This design was run with modified .lib files in place of the original ASAP7 PDK's. Gate delays, capacitances and power were changed (see the excerpt below), so these are not the results of the original ASAP7. The PDK's .lef, .gds and wire RC files are unchanged.

===== config.mk =====
export PLATFORM = asap7
export DESIGN_NAME = uart_rx_fifo
export DESIGN_NICKNAME = d
export VERILOG_FILES = /design/src/rtl/uart_rx_fifo.sv
export SDC_FILE = /design/constraint.sdc
export NUM_CORES = 1
export LEC_CHECK = 0
export ABC_CLOCK_PERIOD_IN_PS = 1170
export BUFFER_PORTS_ARGS = -buffer_cell BUFx2_ASAP7_75t_R
export CAP_MARGIN = 20
export CORE_MARGIN = 1.2
export CORE_UTILIZATION = 40
export CORNER = WC
export DETAILED_ROUTE_END_ITERATION = 8
export PLACE_DENSITY_LB_ADDON = 0.3
export SLEW_MARGIN = 10
export SYNTH_ARGS = -nofsm -noshare
export SYNTH_HDL_FRONTEND = slang
export SYNTH_SLANG_ARGS = --single-unit
export WC_NLDM_LIB_FILES = /design/modified/asap7sc7p5t_AO_RVT_SS_nldm_211120.lib /design/modified/asap7sc7p5t_INVBUF_RVT_SS_nldm_220122.lib /design/modified/asap7sc7p5t_OA_RVT_SS_nldm_211120.lib /design/modified/asap7sc7p5t_SIMPLE_RVT_SS_nldm_211120.lib /design/modified/asap7sc7p5t_SEQ_RVT_SS_nldm_220123.lib

===== constraint.sdc =====
# times in ps, capacitances in fF
create_clock -name clk -period 1170 [get_ports clk]
set_clock_uncertainty 20 [all_clocks]
set_input_delay 175.5 -clock clk [delete_from_list [all_inputs] [get_ports clk]]
set_output_delay 175.5 -clock clk [all_outputs]
set_load 1 [all_outputs]

===== src/rtl/uart_rx_fifo.sv =====
// 8N1 UART receiver with a 2-flop input synchronizer, show-ahead receive FIFO,
// and sticky framing-error / overrun flags.
module uart_rx_fifo #(
    parameter int unsigned DIVISOR = 87,
    parameter int unsigned DEPTH   = 4
) (
    input  logic       clk,
    input  logic       resetn,
    input  logic       RXD,
    input  logic       rd_en,
    output logic [7:0] rd_data,
    output logic       rd_valid,
    input  logic       clr_err,
    output logic       frame_err,
    output logic       overrun
);
    localparam int unsigned CntW = $clog2(DIVISOR + 1);
    localparam int unsigned PtrW = $clog2(DEPTH);
    localparam logic [CntW-1:0] BitCnt   = CntW'(DIVISOR);
    localparam logic [CntW-1:0] HalfCnt  = CntW'(DIVISOR / 2);
    localparam logic [PtrW:0]   DepthCnt = (PtrW + 1)'(DEPTH);

    typedef enum logic [2:0] {StIdle, StStart, StData, StStop, StWaitHigh} state_e;

    state_e          state_q;
    logic [CntW-1:0] cnt_q;
    logic [2:0]      bit_idx_q;
    logic [7:0]      shift_q;
    logic            rx_meta_q, rx_s_q;

    logic [7:0]      mem_q [DEPTH];
    logic [PtrW-1:0] wr_ptr_q, rd_ptr_q;
    logic [PtrW:0]   count_q;
    logic            frame_err_q, overrun_q;

    logic cnt_done, stop_hit, pop, full, push, set_ovr, set_ferr;

    always_ff @(posedge clk or negedge resetn) begin
        if (!resetn) begin
            rx_meta_q <= 1'b1;
            rx_s_q    <= 1'b1;
        end else begin
            rx_meta_q <= RXD;
            rx_s_q    <= rx_meta_q;
        end
    end

    always_comb begin
        cnt_done = (cnt_q == CntW'(1));
        stop_hit = (state_q == StStop) && cnt_done;
        pop      = rd_en && rd_valid;
        full     = (count_q == DepthCnt);
        // A pop in the stop-sample cycle frees the slot the new byte needs.
        push     = stop_hit && rx_s_q && (!full || pop);
        set_ovr  = stop_hit && rx_s_q && full && !pop;
        set_ferr = stop_hit && !rx_s_q;
    end

    always_ff @(posedge clk or negedge resetn) begin
        if (!resetn) begin
            state_q   <= StIdle;
            cnt_q     <= '0;
            bit_idx_q <= '0;
            shift_q   <= '0;
        end else begin
            unique case (state_q)
                StIdle: begin
                    if (!rx_s_q) begin
                        cnt_q   <= HalfCnt;
                        state_q <= StStart;
                    end
                end
                StStart: begin
                    if (cnt_done) begin
                        if (rx_s_q) begin
                            state_q <= StIdle;
                        end else begin
                            cnt_q     <= BitCnt;
                            bit_idx_q <= '0;
                            state_q   <= StData;
                        end
                    end else begin
                        cnt_q <= cnt_q - CntW'(1);
                    end
                end
                StData: begin
                    if (cnt_done) begin
                        shift_q <= {rx_s_q, shift_q[7:1]};
                        cnt_q   <= BitCnt;
                        if (bit_idx_q == 3'd7) begin
                            state_q <= StStop;
                        end else begin
                            bit_idx_q <= bit_idx_q + 3'd1;
                        end
                    end else begin
                        cnt_q <= cnt_q - CntW'(1);
                    end
                end
                StStop: begin
                    if (cnt_done) begin
                        state_q <= rx_s_q ? StIdle : StWaitHigh;
                    end else begin
                        cnt_q <= cnt_q - CntW'(1);
                    end
                end
                StWaitHigh: begin
                    // Sit out a break until the line returns high.
                    if (rx_s_q) state_q <= StIdle;
                end
                default: state_q <= StIdle;
            endcase
        end
    end

    always_ff @(posedge clk or negedge resetn) begin
        if (!resetn) begin
            for (int i = 0; i < int'(DEPTH); i++) mem_q[i] <= '0;
            wr_ptr_q <= '0;
            rd_ptr_q <= '0;
            count_q  <= '0;
        end else begin
            if (push) begin
                mem_q[wr_ptr_q] <= shift_q;
                wr_ptr_q        <= wr_ptr_q + PtrW'(1);
            end
            if (pop) rd_ptr_q <= rd_ptr_q + PtrW'(1);
            if (push && !pop) begin
                count_q <= count_q + (PtrW + 1)'(1);
            end else if (pop && !push) begin
                count_q <= count_q - (PtrW + 1)'(1);
            end
        end
    end

    // Set wins over a same-cycle clear.
    always_ff @(posedge clk or negedge resetn) begin
        if (!resetn) begin
            frame_err_q <= 1'b0;
            overrun_q   <= 1'b0;
        end else begin
            frame_err_q <= set_ferr | (frame_err_q & ~clr_err);
            overrun_q   <= set_ovr | (overrun_q & ~clr_err);
        end
    end

    assign rd_data   = mem_q[rd_ptr_q];
    assign rd_valid  = (count_q != '0);
    assign frame_err = frame_err_q;
    assign overrun   = overrun_q;

endmodule


===== asap7_excerpts/config.mk =====
# Some lines of asap7/config.mk
# The design's config.mk overrides what is set with ?=.
export DONT_USE_CELLS          = *x1p*_ASAP7* *xp*_ASAP7*
export DONT_USE_CELLS          += SDF* ICG*
export IO_PLACER_H             ?= M4
export IO_PLACER_V             ?= M5
export PLACE_DENSITY ?= 0.60
export MIN_ROUTING_LAYER       ?= M2
export MIN_CLK_ROUTING_LAYER   ?= M4
export MAX_ROUTING_LAYER       ?= M7

===== asap7_excerpts/tech.lef =====
# Some lines of asap7/lef/asap7_tech_1x_201209.lef
LAYER M1
  TYPE ROUTING ;
  DIRECTION VERTICAL ;
  PITCH 0.036 ;
  WIDTH 0.018 ;
END M1
LAYER M2
  TYPE ROUTING ;
  DIRECTION HORIZONTAL ;
  WIDTH 0.018 ;
  PITCH 0.045 0.036 ;
END M2
LAYER M3
  TYPE ROUTING ;
  DIRECTION VERTICAL ;
  PITCH 0.036 ;
  WIDTH 0.018 ;
END M3
LAYER M4
  TYPE ROUTING ;
  DIRECTION HORIZONTAL ;
  PITCH 0.048 ;
  WIDTH 0.024 ;
END M4
LAYER M5
  TYPE ROUTING ;
  DIRECTION VERTICAL ;
  PITCH 0.048 ;
  WIDTH 0.024 ;
END M5
LAYER M6
  TYPE ROUTING ;
  DIRECTION HORIZONTAL ;
  PITCH 0.064 ;
  WIDTH 0.032 ;
END M6
LAYER M7
  TYPE ROUTING ;
  DIRECTION VERTICAL ;
  PITCH 0.064 ;
  WIDTH 0.032 ;
  TYPE ROUTING ;
  DIRECTION VERTICAL ;
END M7
# Some lines of asap7/lef/asap7sc7p5t_28_R_1x_220121a.lef
SITE asap7sc7p5t
  CLASS CORE ;
  SIZE 0.054 BY 0.270 ;
END asap7sc7p5t

===== asap7_excerpts/setRC.tcl =====
# Some lines of asap7/setRC.tcl
# kohm/um and fF/um, for estimates until the routed wires are extracted.
set_layer_rc -layer M2 -resistance 4.62311E-02 -capacitance 1.84542E-01
set_layer_rc -layer M3 -resistance 3.63251E-02 -capacitance 1.53955E-01
set_layer_rc -layer M4 -resistance 2.03083E-02 -capacitance 1.89434E-01
set_layer_rc -layer M5 -resistance 1.93005E-02 -capacitance 1.71593E-01
set_layer_rc -layer M6 -resistance 1.18619E-02 -capacitance 1.76146E-01
set_layer_rc -layer M7 -resistance 1.25311E-02 -capacitance 1.47030E-01
set_wire_rc -signal -resistance 3.23151E-02 -capacitance 1.73323E-01
set_wire_rc -clock -resistance 5.13971E-02 -capacitance 1.44549E-01

===== asap7_excerpts/modified/cells.lib =====
/* Modified .lib (not the original ASAP7 values) */
/* An excerpt, not the whole library; the values are the modified ones that the flow read. It holds,
   for a selection of cell families, the type with the most instances after synthesis of the first
   run. Some cells of the worst setup path after layout of the first run are included. Some of that
   path's arcs have their delay table, with only the index points near the path's slews and loads.
   Of an arc's conditions, only those that set its delay on the path are kept. Further tables are
   examples, with their first few index points only. Units and nominal conditions, the same in each
   file, are given once. Other cells, attributes and tables are omitted. */
/* /design/modified/asap7sc7p5t_AO_RVT_SS_nldm_211120.lib (modified) */
library (asap7sc7p5t_AO_RVT_SS_nldm_211120) {
  delay_model : table_lookup;
  capacitive_load_unit (1,ff);
  leakage_power_unit : "1pW";
  time_unit : "1ps";
  voltage_unit : "1V";
  nom_voltage : 0.63;
  lu_table_template (delay_template_7x7_x1) {
    variable_1 : input_net_transition;
    variable_2 : total_output_net_capacitance;
  }
  power_lut_template (power_template_7x7_x1) {
    variable_1 : input_transition_time;
    variable_2 : total_output_net_capacitance;
  }
  cell (AO21x1_ASAP7_75t_R) {
    area : 0.08748;
    pin (Y) {
      direction : output;
      function : "(A1 * A2) + (B)";
      timing () {
        related_pin : "B";
        timing_sense : positive_unate;
        timing_type : combinational;
        when : "(!A1 * A2)";
        cell_fall (delay_template_7x7_x1) {
          index_1 ("40, 80, 160");
          index_2 ("0.72, 1.44, 2.88");
          values ( \
            "44.7564, 49.9945, 58.9883", \
            "52.4322, 58.05, 67.4265", \
            "63.4733, 69.3849, 79.0756" \
          );
        }
      }
    }
    pin (A1) {
      direction : input;
      capacitance : 0.730599;
      rise_capacitance : 0.730599;
      fall_capacitance : 0.720025;
    }
    pin (A2) {
      direction : input;
      capacitance : 0.750118;
      rise_capacitance : 0.74978;
      fall_capacitance : 0.750118;
    }
    pin (B) {
      direction : input;
      capacitance : 0.75138;
      rise_capacitance : 0.745984;
      fall_capacitance : 0.75138;
    }
  }
  cell (AOI21x1_ASAP7_75t_R) {
    area : 0.11664;
    leakage_power () {
      value : 2441.84;
    }
    pin (Y) {
      direction : output;
      function : "(!A1 * !B) + (!A2 * !B)";
      internal_power () {
        related_pin : "B";
        when : "(!A1 * !A2)";
        rise_power (power_template_7x7_x1) {
          index_1 ("5, 10");
          index_2 ("0.36, 0.72");
          values ( \
            "0.148482, 0.150301", \
            "0.145924, 0.146888" \
          );
        }
      }
    }
    pin (A1) {
      direction : input;
      capacitance : 1.46182;
      rise_capacitance : 1.44955;
      fall_capacitance : 1.46182;
    }
    pin (A2) {
      direction : input;
      capacitance : 1.2572;
      rise_capacitance : 1.2572;
      fall_capacitance : 1.25401;
    }
    pin (B) {
      direction : input;
      capacitance : 1.51422;
      rise_capacitance : 1.51422;
      fall_capacitance : 1.51122;
    }
  }
}
/* /design/modified/asap7sc7p5t_INVBUF_RVT_SS_nldm_220122.lib (modified) */
library (asap7sc7p5t_INVBUF_RVT_SS_nldm_211120) {
  lu_table_template (delay_template_7x7_x1) {
    variable_1 : input_net_transition;
    variable_2 : total_output_net_capacitance;
  }
  cell (BUFx2_ASAP7_75t_R) {
    area : 0.0729;
    leakage_power () {
      value : 2263.08;
    }
    pin (Y) {
      direction : output;
      function : "A";
      timing () {
        related_pin : "A";
        timing_sense : positive_unate;
        timing_type : combinational;
        cell_fall (delay_template_7x7_x1) {
          index_1 ("20, 40, 80");
          index_2 ("1.44, 2.88");
          values ( \
            "39.8797, 45.5045", \
            "48.3869, 54.0211", \
            "61.8142, 67.8217" \
          );
        }
      }
    }
    pin (A) {
      direction : input;
      capacitance : 0.663515;
      rise_capacitance : 0.663515;
      fall_capacitance : 0.663351;
    }
  }
  cell (INVx1_ASAP7_75t_R) {
    area : 0.04374;
    leakage_power () {
      value : 735.444;
    }
    pin (Y) {
      direction : output;
      function : "!A";
      timing () {
        related_pin : "A";
        timing_sense : negative_unate;
        timing_type : combinational;
        cell_fall (delay_template_7x7_x1) {
          index_1 ("160, 320");
          index_2 ("5.76, 11.52");
          values ( \
            "113.461, 160.525", \
            "156.286, 222.914" \
          );
        }
      }
    }
    pin (A) {
      direction : input;
      capacitance : 0.700307;
      rise_capacitance : 0.700307;
      fall_capacitance : 0.699516;
    }
  }
}
/* /design/modified/asap7sc7p5t_OA_RVT_SS_nldm_211120.lib (modified) */
library (asap7sc7p5t_OA_RVT_SS_nldm_211120) {
  lu_table_template (delay_template_7x7_x1) {
    variable_1 : input_net_transition;
    variable_2 : total_output_net_capacitance;
  }
  cell (OA211x2_ASAP7_75t_R) {
    area : 0.11664;
    pin (Y) {
      direction : output;
      function : "(A1 * B * C) + (A2 * B * C)";
      timing () {
        related_pin : "C";
        timing_sense : positive_unate;
        timing_type : combinational;
        when : "(A1 * A2 * B)";
        cell_fall (delay_template_7x7_x1) {
          index_1 ("80, 160");
          index_2 ("1.44, 2.88, 5.76");
          values ( \
            "135.687, 145.818, 161.979", \
            "179.036, 189.968, 206.747" \
          );
        }
      }
    }
    pin (A1) {
      direction : input;
      capacitance : 0.49777;
      rise_capacitance : 0.495059;
      fall_capacitance : 0.49777;
    }
    pin (A2) {
      direction : input;
      capacitance : 0.529543;
      rise_capacitance : 0.529543;
      fall_capacitance : 0.529048;
    }
    pin (B) {
      direction : input;
      capacitance : 0.401436;
      rise_capacitance : 0.401436;
      fall_capacitance : 0.395929;
    }
    pin (C) {
      direction : input;
      capacitance : 0.412672;
      rise_capacitance : 0.412672;
      fall_capacitance : 0.405096;
    }
  }
  cell (OA21x2_ASAP7_75t_R) {
    area : 0.10206;
    leakage_power () {
      value : 2570.55;
    }
    pin (Y) {
      direction : output;
      function : "(A1 * B) + (A2 * B)";
    }
    pin (A1) {
      direction : input;
      capacitance : 0.564306;
      rise_capacitance : 0.559164;
      fall_capacitance : 0.564306;
    }
    pin (A2) {
      direction : input;
      capacitance : 0.597216;
      rise_capacitance : 0.597216;
      fall_capacitance : 0.59636;
    }
    pin (B) {
      direction : input;
      capacitance : 0.584769;
      rise_capacitance : 0.584769;
      fall_capacitance : 0.578102;
    }
  }
}
/* /design/modified/asap7sc7p5t_SIMPLE_RVT_SS_nldm_211120.lib (modified) */
library (asap7sc7p5t_SIMPLE_RVT_SS_nldm_211120) {
  lu_table_template (delay_template_7x7_x1) {
    variable_1 : input_net_transition;
    variable_2 : total_output_net_capacitance;
  }
  power_lut_template (power_template_7x7_x1) {
    variable_1 : input_transition_time;
    variable_2 : total_output_net_capacitance;
  }
  cell (AND2x2_ASAP7_75t_R) {
    area : 0.08748;
    leakage_power () {
      value : 2077.78;
    }
    pin (Y) {
      direction : output;
      function : "(A * B)";
      timing () {
        related_pin : "A";
        timing_sense : positive_unate;
        timing_type : combinational;
        cell_rise (delay_template_7x7_x1) {
          index_1 ("5, 10, 20");
          index_2 ("1.44, 2.88");
          values ( \
            "32.8647, 39.4544", \
            "34.5208, 41.1073", \
            "37.5632, 44.1292" \
          );
        }
      }
      internal_power () {
        related_pin : "B";
        rise_power (power_template_7x7_x1) {
          index_1 ("5, 10, 20");
          index_2 ("1.44, 2.88");
          values ( \
            "0.140236, 0.146347", \
            "0.138521, 0.144227", \
            "0.134935, 0.140219" \
          );
        }
      }
    }
    pin (A) {
      direction : input;
      capacitance : 0.487771;
      rise_capacitance : 0.487771;
      fall_capacitance : 0.476498;
    }
    pin (B) {
      direction : input;
      capacitance : 0.534523;
      rise_capacitance : 0.533978;
      fall_capacitance : 0.534523;
    }
  }
  cell (NAND2x1_ASAP7_75t_R) {
    area : 0.08748;
    leakage_power () {
      value : 999.502;
    }
    pin (Y) {
      direction : output;
      function : "(!A) + (!B)";
      timing () {
        related_pin : "A";
        timing_sense : negative_unate;
        timing_type : combinational;
        cell_rise (delay_template_7x7_x1) {
          index_1 ("5, 10, 20");
          index_2 ("0.72, 1.44");
          values ( \
            "14.0395, 18.4912", \
            "15.5816, 20.0715", \
            "18.8996, 23.3623" \
          );
        }
      }
    }
    pin (A) {
      direction : input;
      capacitance : 1.23012;
      rise_capacitance : 1.23012;
      fall_capacitance : 1.18692;
    }
    pin (B) {
      direction : input;
      capacitance : 1.22951;
      rise_capacitance : 1.22939;
      fall_capacitance : 1.22951;
    }
  }
  cell (NOR2x1_ASAP7_75t_R) {
    area : 0.08748;
    leakage_power () {
      value : 1095.55;
    }
    pin (Y) {
      direction : output;
      function : "(!A * !B)";
      timing () {
        related_pin : "A";
        timing_sense : negative_unate;
        timing_type : combinational;
        cell_rise (delay_template_7x7_x1) {
          index_1 ("5, 10");
          index_2 ("0.72, 1.44");
          values ( \
            "22.451, 29.9376", \
            "25.0786, 32.6209" \
          );
        }
      }
    }
    pin (A) {
      direction : input;
      capacitance : 1.15645;
      rise_capacitance : 1.1231;
      fall_capacitance : 1.15645;
    }
    pin (B) {
      direction : input;
      capacitance : 1.17545;
      rise_capacitance : 1.17545;
      fall_capacitance : 1.17334;
    }
  }
  cell (OR5x1_ASAP7_75t_R) {
    area : 0.11664;
    leakage_power () {
      value : 1038.82;
    }
    pin (Y) {
      direction : output;
      function : "(A) + (B) + (C) + (D) + (E)";
      timing () {
        related_pin : "A";
        timing_sense : positive_unate;
        timing_type : combinational;
        cell_rise (delay_template_7x7_x1) {
          index_1 ("5, 10");
          index_2 ("0.72, 1.44, 2.88");
          values ( \
            "38.2275, 46.4258, 61.7409", \
            "41.1212, 49.327, 64.6615" \
          );
        }
      }
    }
    pin (A) {
      direction : input;
      capacitance : 0.49755;
      rise_capacitance : 0.49755;
      fall_capacitance : 0.495405;
    }
    pin (B) {
      direction : input;
      capacitance : 0.447781;
      rise_capacitance : 0.441358;
      fall_capacitance : 0.447781;
    }
    pin (C) {
      direction : input;
      capacitance : 0.44619;
      rise_capacitance : 0.437828;
      fall_capacitance : 0.44619;
    }
    pin (D) {
      direction : input;
      capacitance : 0.447508;
      rise_capacitance : 0.437659;
      fall_capacitance : 0.447508;
    }
    pin (E) {
      direction : input;
      capacitance : 0.48582;
      rise_capacitance : 0.474953;
      fall_capacitance : 0.48582;
    }
  }
  cell (TIEHIx1_ASAP7_75t_R) {
    area : 0.04374;
    leakage_power () {
      value : 1.07209;
    }
    pin (H) {
      direction : output;
      function : "1";
    }
  }
  cell (XNOR2x2_ASAP7_75t_R) {
    area : 0.16038;
    leakage_power () {
      value : 3181.56;
    }
    pin (Y) {
      direction : output;
      function : "(A * B) + (!A * !B)";
      timing () {
        related_pin : "A";
        timing_sense : positive_unate;
        timing_type : combinational;
        when : "B";
        cell_rise (delay_template_7x7_x1) {
          index_1 ("5, 10, 20");
          index_2 ("1.44, 2.88");
          values ( \
            "31.9036, 37.7915", \
            "33.2277, 39.1176", \
            "35.8372, 41.7163" \
          );
        }
      }
    }
    pin (A) {
      direction : input;
      capacitance : 1.29916;
      rise_capacitance : 1.29798;
      fall_capacitance : 1.29916;
    }
    pin (B) {
      direction : input;
      capacitance : 1.23666;
      rise_capacitance : 1.23666;
      fall_capacitance : 1.11405;
    }
  }
}
/* /design/modified/asap7sc7p5t_SEQ_RVT_SS_nldm_220123.lib (modified) */
library (asap7sc7p5t_SEQ_RVT_SS_nldm_220123) {
  lu_table_template (delay_template_7x7) {
    variable_1 : input_net_transition;
    variable_2 : total_output_net_capacitance;
  }
  power_lut_template (passive_power_template_7x1) {
    variable_1 : input_transition_time;
  }
  cell (DFFASRHQNx1_ASAP7_75t_R) {
    area : 0.37908;
    leakage_power () {
      value : 4324.74;
    }
    pin (QN) {
      direction : output;
      function : "IQN";
      timing () {
        related_pin : "CLK";
        timing_sense : non_unate;
        timing_type : rising_edge;
        cell_rise (delay_template_7x7) {
          index_1 ("40, 80");
          index_2 ("5.76, 11.52, 23.04");
          values ( \
            "148.986, 192.891, 276.891", \
            "161.305, 205.199, 289.182" \
          );
        }
      }
    }
    pin (CLK) {
      direction : input;
      capacitance : 0.581536;
      rise_capacitance : 0.581536;
      fall_capacitance : 0.580751;
      internal_power () {
        when : "(!D * !RESETN * !SETN * !QN)";
        rise_power (passive_power_template_7x1) {
          index_1 ("5, 10");
          values ( \
            "0.171937, 0.170664" \
          );
        }
      }
    }
    pin (D) {
      direction : input;
      capacitance : 0.707267;
      rise_capacitance : 0.707267;
      fall_capacitance : 0.699069;
    }
    pin (RESETN) {
      direction : input;
      capacitance : 0.943394;
      rise_capacitance : 0.943394;
      fall_capacitance : 0.939428;
    }
    pin (SETN) {
      direction : input;
      capacitance : 1.37539;
      rise_capacitance : 1.37539;
      fall_capacitance : 1.37471;
    }
    ff (IQN,IQNN) {
      clear : "!SETN";
      clocked_on : "CLK";
      next_state : "!D";
      preset : "!RESETN";
    }
  }
}

# results with the modified .lib
**The excerpt's cells in the synthesized netlist of the first run**

Cells by type:

| cell type | count | area (um2) |
|---|---|---|
| DFFASRHQNx1 | 64 | 24.261 |
| AOI21x1 | 39 | 4.549 |
| INVx1 | 38 | 1.662 |
| AND2x2 | 33 | 2.887 |
| AO21x1 | 26 | 2.274 |
| NAND2x1 | 25 | 2.187 |
| BUFx2 | 20 | 1.458 |
| OA21x2 | 18 | 1.837 |
| NOR2x1 | 12 | 1.050 |
| OA211x2 | 10 | 1.166 |
| OR5x1 | 6 | 0.700 |
| XNOR2x2 | 5 | 0.802 |
| TIEHIx1 | 1 | 0.044 |
| other types (16) | 57 | 5.774 |
| total | 354 | 50.651 |

**Worst setup path after layout of the first run, arc by arc**

Loads are pin plus wire capacitance. Wire resistance can move a delay away from a plain table lookup.

- Path kind: register to output
- Clock arrival at the launching flip-flop: 120.1 ps

Arcs:

| cell type | timing arc | edges | wire delay to the input (ps) | input transition (ps) | fanout | load (fF) | arc delay (ps) | output arrival (ps) |
|---|---|---|---|---|---|---|---|---|
| DFFASRHQNx1 | CLK to QN | rise to rise | 0.0 | 51.4 | 10 | 9.86 | 183.2 | 303.4 |
| INVx1 | A to Y | rise to fall | 0.5 | 184.8 | 9 | 6.26 | 124.0 | 427.9 |
| OA211x2 | C to Y | fall to fall | 0.7 | 141.9 | 1 | 0.93 | 165.4 | 594.0 |
| AO21x1 | B to Y | fall to fall | 0.1 | 41.1 | 1 | 1.18 | 48.2 | 642.3 |
| BUFx2 | A to Y | fall to fall | 0.2 | 26.2 | 1 | 1.17 | 41.4 | 683.9 |

- Arrival time: 684.0 ps
- Data required time: 974.5 ps
- Setup slack: 290.5 ps

# results with the modified .lib
==> reports/qor.yml, run 1 <==
outcome:
  status: "completed"
die:
  core-area_um2: 124
  dieHeight_um: 13.7
  num_io_pins: 16
  start_util: 0.409
  rows: 41
  die_area_um2: 186
  die_w_um: 13.7
clocking:
  h-tree-depth: 3
  cts_setup_buffers: 0
  numClockSinks: 64
  tritoncts: "built"
  cts_buffers: 9
  cts-root-buf: "BUFx4"
  ctsResizeCount: 0
  path_clk_slew_ps: 51
  hold_buffers: 0
  clk_latency_ps: 121
  cts.path.max_buffers: 2
sta:
  fmax_mhz: 1140
  worst_slew_pin_slew_ps: 226
  relSlewSlack: 0.295
  finalSetupViolations: 0
  post-route-period-util: 0.752
  tns_ps: 0
  fin_crit_ps: 879
  slew_viol_final: 0
  hold_violations: 0
  grt_setup_unrepaired: "no"
synthesis:
  synth-compound-area-share: 0.217
  synth.avg_cell_area_um2: 0.143
  synth_xor_area_frac: 0.0190
  yosysTopAreaCell: "DFFASRHQNx1"
  synth_area_leaders: "DFFASRHQNx1 (48%), AOI21x1 (9.0%), AND2x2 (5.7%)"
  synth_fa_ha_area_frac: 0
  seq_area_frac_synth: 0.479
  synth_cell_type_count: 29
  synth_top_area_frac: 0.479
  ys_seq_elements: 64
  yosys.area_share.simple: 0.211
  ys.warnings.count: 1
  synth_comb_area_leader: "compound AO/OA/AOI/OAI gates"
  synth_cells: 354
  syn-cell-area_um2: 50.7
layout:
  fin_nets: 427
  area_growth_pct: 14.2
  postLayoutCoreUtil: 0.468
  drive_gt1_frac: 0.241
  design_area_um2: 57.9
  fin_cells: 509
  diodes: 0
  final_cell_mix: "DFFASRHQNx1 (64), TIEHIx1 (64), AOI21x1 (39)"
  fillers: 613
global_routing:
  grt_pass1_wl_um: 1470
  grt_pass1_vias: 2916
  grt_max_degree: 41
  gr-total-overflow: 0
  grt_usage: 0.0623
route:
  route.detailed.drc: 0
  wl_per_cell_um: 1.77
  num_vias: 3287
  via_per_inst: 6.46
  antenna_left: 0
  firstDrtPassIters: 2
  drt_wl_total_um: 902
  drt_iter0_markers: 95
critical_path:
  cp.arrival_ps: 684
  start_kind: "flip-flop"
  crit_type: "reg -> out"
  max_stage_delay_ps: 183
  crit_chain: "INVx1 > OA211x2 > AO21x1 > BUFx2"
  required_ps: 975
  path_max_fanout: 10
  crit_slowest_cell: "DFFASRHQNx1"
  critical_path.top_delay_family: "compound AO/OA/AOI/OAI gates"
  cp_num_buf_inv: 2
  end_kind: "output port"
power_and_ir_drop:
  leakage_uw: 0.647
  p_total_uw: 143
  p_per_area_mw_per_mm2: 2470
  peakVddDrop_mv: 1.90
place:
  post_dp_cell_area_um2: 55.3
  placedCellCount: 493
  place.detailed.hpwl_um: 653
  routabilityCongestion: 0.543
  port_buffers: 15
hold_path:
  hold_class: "in -> reg"
flow_run:
  cap_viol_max_count: 0
layer usage:
layer	GRT usage	vias up	share of wire	wire length [um]
M1	-	1267	-	-
M2	0.146	1876	0.41	370
M3	0.126	129	0.51	459
M5	0.0162	0	0.014	13
M7	0	-	0	0
M6	0	0	0	0
M4	0.0163	15	0.065	59
cells by family after synthesis:
group / count (synthesis)
AO/OA/AOI/OAI: 102
other: 1
XOR/XNOR: 6
buffers and inverters: 64
flip-flops: 64
AND/OR/NAND/NOR: 117
flip-flops by register name, summed over array words and instances (netlist names):
signal and cells:
mem_q 32, shift_q 8, cnt_q 7, bit_idx_q 3
count_q 3, state_q 3, rd_ptr_q 2, wr_ptr_q 2
frame_err 1, overrun 1, rx_meta_q 1, rx_s_q 1
Yosys cell counts:
master and number:
AO22x1 1, OA211x2 10, AND5x1 2, OAI21x1 3
AOI21x1 39, OR3x1 6, AND3x1 21, OR5x1 6
DFFASRHQNx1 64, AO32x1 2, TIEHIx1 1, BUFx6f 1
AO21x1 26, NAND2x1 25, AND4x1 6, AOI211x1 1
AO221x1 1, NAND3x1 1, INVx1 38, OA21x2 18
AOI22x1 1, INVx2 1, NOR2x1 12, AND2x2 33
XNOR2x2 5, BUFx3 4, OR4x1 5, XOR2x2 1
BUFx2 20
layout make-up:
type,count,area [um2],share of cell area
Clock buffer,12,2.23,0.0385
Clock inverter,4,0.350,0.00605
Tie cell,64,2.80,0.0484
Timing Repair Buffer,19,1.44,0.0249
Tap cell,82,2.39,0.0413
Multi-Input combinational cell,225,22.7,0.392
Inverter,39,1.72,0.0297
Sequential cell,64,24.3,0.419
worst reg2reg max path, stage by stage, from the launching register on:
cell	delay [ps]
DFFASRHQNx1	195
INVx1	89
OR4x1	152
OR5x1	211
AND2x2	82
AOI21x1	25
path summary, 6_finish.rpt:
kind / from / end / slack (ps) / cells after the start
max reg2reg: state_q[2]$_DFFE_PN0P_ / mem_q[30]$_DFFE_PN0P_ / 358 / 5
max: rd_ptr_q[0]$_DFFE_PN0P_ / rd_data[7] / 291 / 4
min reg2reg: rx_meta_q$_DFF_PN1_ / rx_s_q$_DFF_PN1_ / 65 / 1
min: RXD / rx_meta_q$_DFF_PN1_ / 28 / 1
max in group asynchronous: resetn / rx_meta_q$_DFF_PN1_ / 790 / 2
min in group asynchronous: resetn / mem_q[30]$_DFFE_PN0P_ / 72 / 1
stage by stage:
| stage | hold slack [ps] | setup slack [ps] |
|---|---|---|
| final | 28.0 | 291 |
| after global routing | 18.6 | 254 |
| after CTS | 24.7 | 291 |
| after floorplan | 64.5 | 530 |
| after detailed placement | 67.2 | 369 |
| after global placement | 65.4 | 379 |
power by group:
group	internal (uW)	switching (uW)	total (uW)
sequential	36.3	7.99	44.5
clock	25.7	25.0	50.8
combinational	20.2	26.8	47.4
total	82.3	59.8	143
No activity file was read; power rests on OpenSTA's default activity.
==> run 2: changes to the inputs <==
ABC_CLOCK_PERIOD_IN_PS = 750   (was 1170)
clock period = 750 ps   (was 1170 ps; I/O delays follow)
# results with the modified .lib
==> reports/qor.yml, run 2 (synthesis results as in run 1) <==
outcome:
  status: "completed"
route:
  firstDrtPassIters: 2
  drt_iter0_markers: 68
  route.detailed.drc: 0
  wl_m3_um: 485
  via_per_inst: 6.44
  antenna_left: 0
  wl_m2_um: 356
  wl_per_cell_um: 1.79
  routed-wl-m4_um: 69
  drt_wl_total_um: 925
  num_vias: 3338
hold_path:
  hold_class: "in -> reg"
  worstHoldPathCells: 3
  holdPathEnd: "frame_err$_DFF_PN0_"
  hold_path.startpoint: "clr_err"
critical_path:
  crit_slowest_cell: "BUFx3"
  timing.rr.end: "mem_q[10]$_DFFE_PN0P_"
  cp.arrival_ps: 578
  start_kind: "flip-flop"
  cp_common_cell: "AO21x1"
  end_kind: "output port"
  rr_worst_depth: 5
  path_max_fanout: 33
  required_ps: 618
  reg2reg_from: "cnt_q[1]$_DFFE_PN0P_"
  ff2ff_setup_slack_ps: 49
  crit_type: "reg -> out"
  max_stage_delay_ps: 120
  crit_chain: "BUFx3 > NOR2x1 > AO21x1 > AO21x1 > BUFx2"
global_routing:
  grt_usage: 0.0658
  grt_pass1_wl_um: 1520
  grt_max_degree: 34
  gr-total-overflow: 0
  grt_pass1_vias: 3094
layout:
  largest_register: "mem_q"
  seq_area_um2: 24.3
  reg_top3: "mem_q (32), shift_q (8), cnt_q (7)"
  diodes: 0
  postLayoutCoreUtil: 0.467
  fillers: 629
  area_growth_pct: 14.2
  final_cell_mix: "DFFASRHQNx1 (64), TIEHIx1 (64), AOI21x1 (39)"
  multiInputGateArea_um2: 22.7
  largest_reg_flops: 32
  fin_nets: 438
  drive_gt1_frac: 0.257
sta:
  grt_setup_unrepaired: "no"
  setup_slack_ps: 39.4
  fin_crit_ps: 711
  post-route-period-util: 0.947
  hold_violations: 0
  worst_slew_pin_slew_ps: 220
  finalSetupViolations: 0
  tns_ps: 0
  fmax_mhz: 1410
  hold_ws_ps: 14.6
  slew_viol_final: 0
  relSlewSlack: 0.313
place:
  dpl_worst_slack_ps: 55.2
  place.detailed.hpwl_um: 680
  port_buffers: 15
  routabilityCongestion: 0.531
die:
  dieHeight_um: 13.7
  core-area_um2: 124
  num_io_pins: 16
  die_w_um: 13.7
  die_area_um2: 186
  rows: 41
  start_util: 0.409
clocking:
  tritoncts: "built"
  ctsResizeCount: 0
  path_clk_slew_ps: 44
  clk_latency_ps: 122
  cts-root-buf: "BUFx4"
  h-tree-depth: 3
  cts.path.max_buffers: 2
  cts_buffers: 9
  numClockSinks: 64
power_and_ir_drop:
  p_total_uw: 205
  leakage_uw: 0.639
  peakVddDrop_mv: 3.57
  p_per_area_mw_per_mm2: 3540
flow_run:
  cap_viol_max_count: 0
run 2: cell types whose count changed in the layout (fill, tap and decap cells not counted):
cell	before	now
INVx4	2	1
BUFx4f	0	2
BUFx2	16	28
INVx5	1	0
BUFx3	2	1
BUFx24	3	1
run 2: critical path, delay by kind of cell, from the launching register on:
kind	cells	cell delay (ps)
buffers and inverters	2	159
AO/OA/AOI/OAI	2	98
AND/OR/NAND/NOR	1	87
flip-flops	1	102
run 2: how the worst max path moves through the flow:
stage	startpoint	endpoint	slack, ps	cells after the start
after floorplan	state_q[2]$_DFFE_PN0P_	mem_q[23]$_DFFE_PN0P_	110	6
after global placement	cnt_q[1]$_DFFE_PN0P_	mem_q[29]$_DFFE_PN0P_	66	5
after detailed placement	cnt_q[1]$_DFFE_PN0P_	mem_q[26]$_DFFE_PN0P_	55	5
after CTS	rd_ptr_q[1]$_DFFE_PN0P_	rd_data[7]	36	5
after global routing	rd_ptr_q[1]$_DFFE_PN0P_	rd_data[7]	12	5
final	rd_ptr_q[1]$_DFFE_PN0P_	rd_data[7]	39	5
run 2: report_power, final:
part           switching (uW)  internal (uW)
Clock                    34.5           25.5
Sequential               8.62           56.6
Combinational            46.3           32.6
Total                    89.4            115
run 2: what timing repair did:
| action | 4_1_cts | 5_1_grt |
|---|---|---|
| setup endpoints to repair | 0 | 0 |
| hold endpoints to repair | 10 | 0 |
| setup buffers | 0 | 0 |
| hold buffers | 3 | 0 |
run 2: metrics by stage:
| step | cell area [um2] | instances |
|---|---|---|
| CTS | 57.8 | 518 |
| finish | 57.8 | 518 |
| detailed placement | 55.9 | 501 |
| global placement | 55.9 | 501 |
| floorplan | 53.4 | 417 |
| global route | 57.8 | 518 |
run 2: metal layers:
metal | part of all wire | vias up | global-route usage
M1 | - | 1287 | -
M2 | 0.38 | 1901 | 0.145
M3 | 0.52 | 139 | 0.135
M4 | 0.075 | 11 | 0.0248
M5 | 0.014 | 0 | 0.0167
M6 | 0 | 0 | 0
M7 | 0 | - | 0
run 2: final cells by class:
class | instances | area share
sequential | 64 | 0.420
multi-input combinational | 225 | 0.392
tie | 64 | 0.0484
tap | 82 | 0.0414
timing repair buffer | 30 | 0.0386
inverter | 39 | 0.0298
clock buffer | 12 | 0.0275
clock inverter | 2 | 0.00277
==> run 3: changes to the inputs <==
BUFFER_PORTS_ARGS = -buffer_cell BUFx4_ASAP7_75t_R   (was -buffer_cell BUFx2_ASAP7_75t_R)
MAX_ROUTING_LAYER = M5   (was unset)
SETUP_SLACK_MARGIN = 30.0   (was unset)
# results with the modified .lib
==> reports/qor.yml, run 3 (synthesis results as in run 1) <==
outcome:
  status: "completed"
route:
  wl_per_cell_um: 1.74
  route.detailed.drc: 0
  num_vias: 3325
  drt_iter0_markers: 56
  antenna_left: 0
  drt_wl_total_um: 905
  via_per_inst: 6.39
  firstDrtPassIters: 4
critical_path:
  crit_chain: "INVx1 > OR5x1 > BUFx2 > OR3x1 > OR3x1 > AOI22x1"
  cp_common_cell: "OR3x1"
  reg2reg_from: "cnt_q[2]$_DFFE_PN0P_"
  start_kind: "flip-flop"
  crit_slowest_cell: "OR5x1"
  crit_type: "reg -> reg"
  required_ps: 812
  cp.arrival_ps: 759
  max_stage_delay_ps: 153
  path_max_fanout: 10
  critPathLaunch: "cnt_q[2]$_DFFE_PN0P_"
  end_kind: "flip-flop"
layout:
  largest_reg_flops: 32
  largest_register: "mem_q"
  area_growth_pct: 15.4
  design_area_um2: 58.4
  final_cell_mix: "DFFASRHQNx1 (64), TIEHIx1 (64), AOI21x1 (39)"
  fin_nets: 439
  drive_gt1_frac: 0.260
  diodes: 0
  reg_top3: "mem_q (32), shift_q (8), cnt_q (7)"
sta:
  post-route-period-util: 0.929
  fin_crit_ps: 697
  relSlewSlack: 0.384
  fmax_mhz: 1430
  slew_viol_final: 0
  grt_setup_unrepaired: "no"
  finalSetupViolations: 0
  setup_slack_ps: 53.0
  worst_slew_pin_slew_ps: 197
  hold_violations: 0
  tns_ps: 0
die:
  dieHeight_um: 13.7
  die_w_um: 13.7
  core-area_um2: 124
  die_area_um2: 186
  rows: 41
  start_util: 0.409
  num_io_pins: 16
hold_path:
  hold_path.startpoint: "RXD"
  hold_class: "in -> reg"
place:
  routabilityCongestion: 0.594
  dpl_worst_slack_ps: 67.4
  port_buffers: 15
  place.detailed.hpwl_um: 676
  post_dp_cell_area_um2: 56.5
power_and_ir_drop:
  leakage_uw: 0.658
  p_per_area_mw_per_mm2: 3580
  peakVddDrop_mv: 5.11
clocking:
  cts_setup_buffers: 0
  h-tree-depth: 3
  tritoncts: "built"
  cts-root-buf: "BUFx4"
  cts.path.max_buffers: 2
  clk_latency_ps: 122
  numClockSinks: 64
  path_clk_slew_ps: 46
  cts_buffers: 9
global_routing:
  grt_usage: 0.0838
  gr-total-overflow: 0
  grt_max_degree: 41
  grt_pass1_vias: 3038
  grt_pass1_wl_um: 1480
flow_run:
  cap_viol_max_count: 0
## run 3: cell types whose count changed in the layout (fill, tap and decap cells not counted)
cell,previous run,this run
BUFx2,28,15
BUFx3,1,0
BUFx4,10,24
BUFx4f,2,3
BUFx5,0,1
INVx3,1,2
INVx4,1,0
## run 3: critical path: cells and delay by family (launching register included)
family | cells | cell delay [ps]
flip-flops | 1 | 127
buffers and inverters | 2 | 129
AND/OR/NAND/NOR | 3 | 349
AO/OA/AOI/OAI | 1 | 32
## run 3: worst paths after layout
kind / to / slack, ps / depth (start not counted)
min in group asynchronous: mem_q[28]$_DFFE_PN0P_ / 13 / 2
max in group asynchronous: bit_idx_q[1]$_DFFE_PN0P_ / 495 / 3
min: rx_meta_q$_DFF_PN1_ / 13 / 2
max reg2reg: bit_idx_q[2]$_DFFE_PN0P_ / 53 / 6
max: bit_idx_q[2]$_DFFE_PN0P_ / 53 / 6
min reg2reg: rx_s_q$_DFF_PN1_ / 65 / 1
## run 3: timing repair
item	CTS	global route
hold endpoints to repair	23	0
pin swaps	0	0
setup endpoints to repair	3	5
resized for setup	1	1
hold buffers	2	0
## run 3: routing by layer
| metal | up-vias | routed length [um] | track usage |
|---|---|---|---|
| M7 | - | 0 | - |
| M6 | 0 | 0 | - |
| M5 | 0 | 18 | 0.0225 |
| M4 | 15 | 59 | 0.0198 |
| M3 | 135 | 472 | 0.133 |
| M2 | 1885 | 354 | 0.139 |
| M1 | 1290 | - | - |
## run 3: stage by stage
step / hold WS, ps / util / total power, uW / instances
floorplan: 44.1 / - / 130 / 417
global placement: 67.8 / 0.456 / 150 / 503
detailed placement: 69.4 / 0.456 / 151 / 503
CTS: 8.94 / 0.472 / 211 / 520
global route: 2.84 / 0.472 / 219 / 520
finish: 12.9 / 0.472 / 209 / 520
## run 3: final cells by class
cell class                      instances  area [um2]
Inverter                               39        1.72
Tie cell                               64        2.80
Timing Repair Buffer                   31        2.78
Tap cell                               82        2.39
Fill cell                             637        65.3
Clock buffer                           13        1.66
Multi-Input combinational cell        225        22.7
Clock inverter                          2       0.146
Sequential cell                        64        24.3
## run 3: where the power goes
| group | total [uW] | switching [uW] | internal (uW) |
|---|---|---|---|
| logic | 83.8 | 47.0 | 36.3 |
| registers | 64.8 | 8.00 | 56.6 |
| clock network | 60.9 | 34.6 | 26.2 |
| total | 209 | 89.6 | 119 |
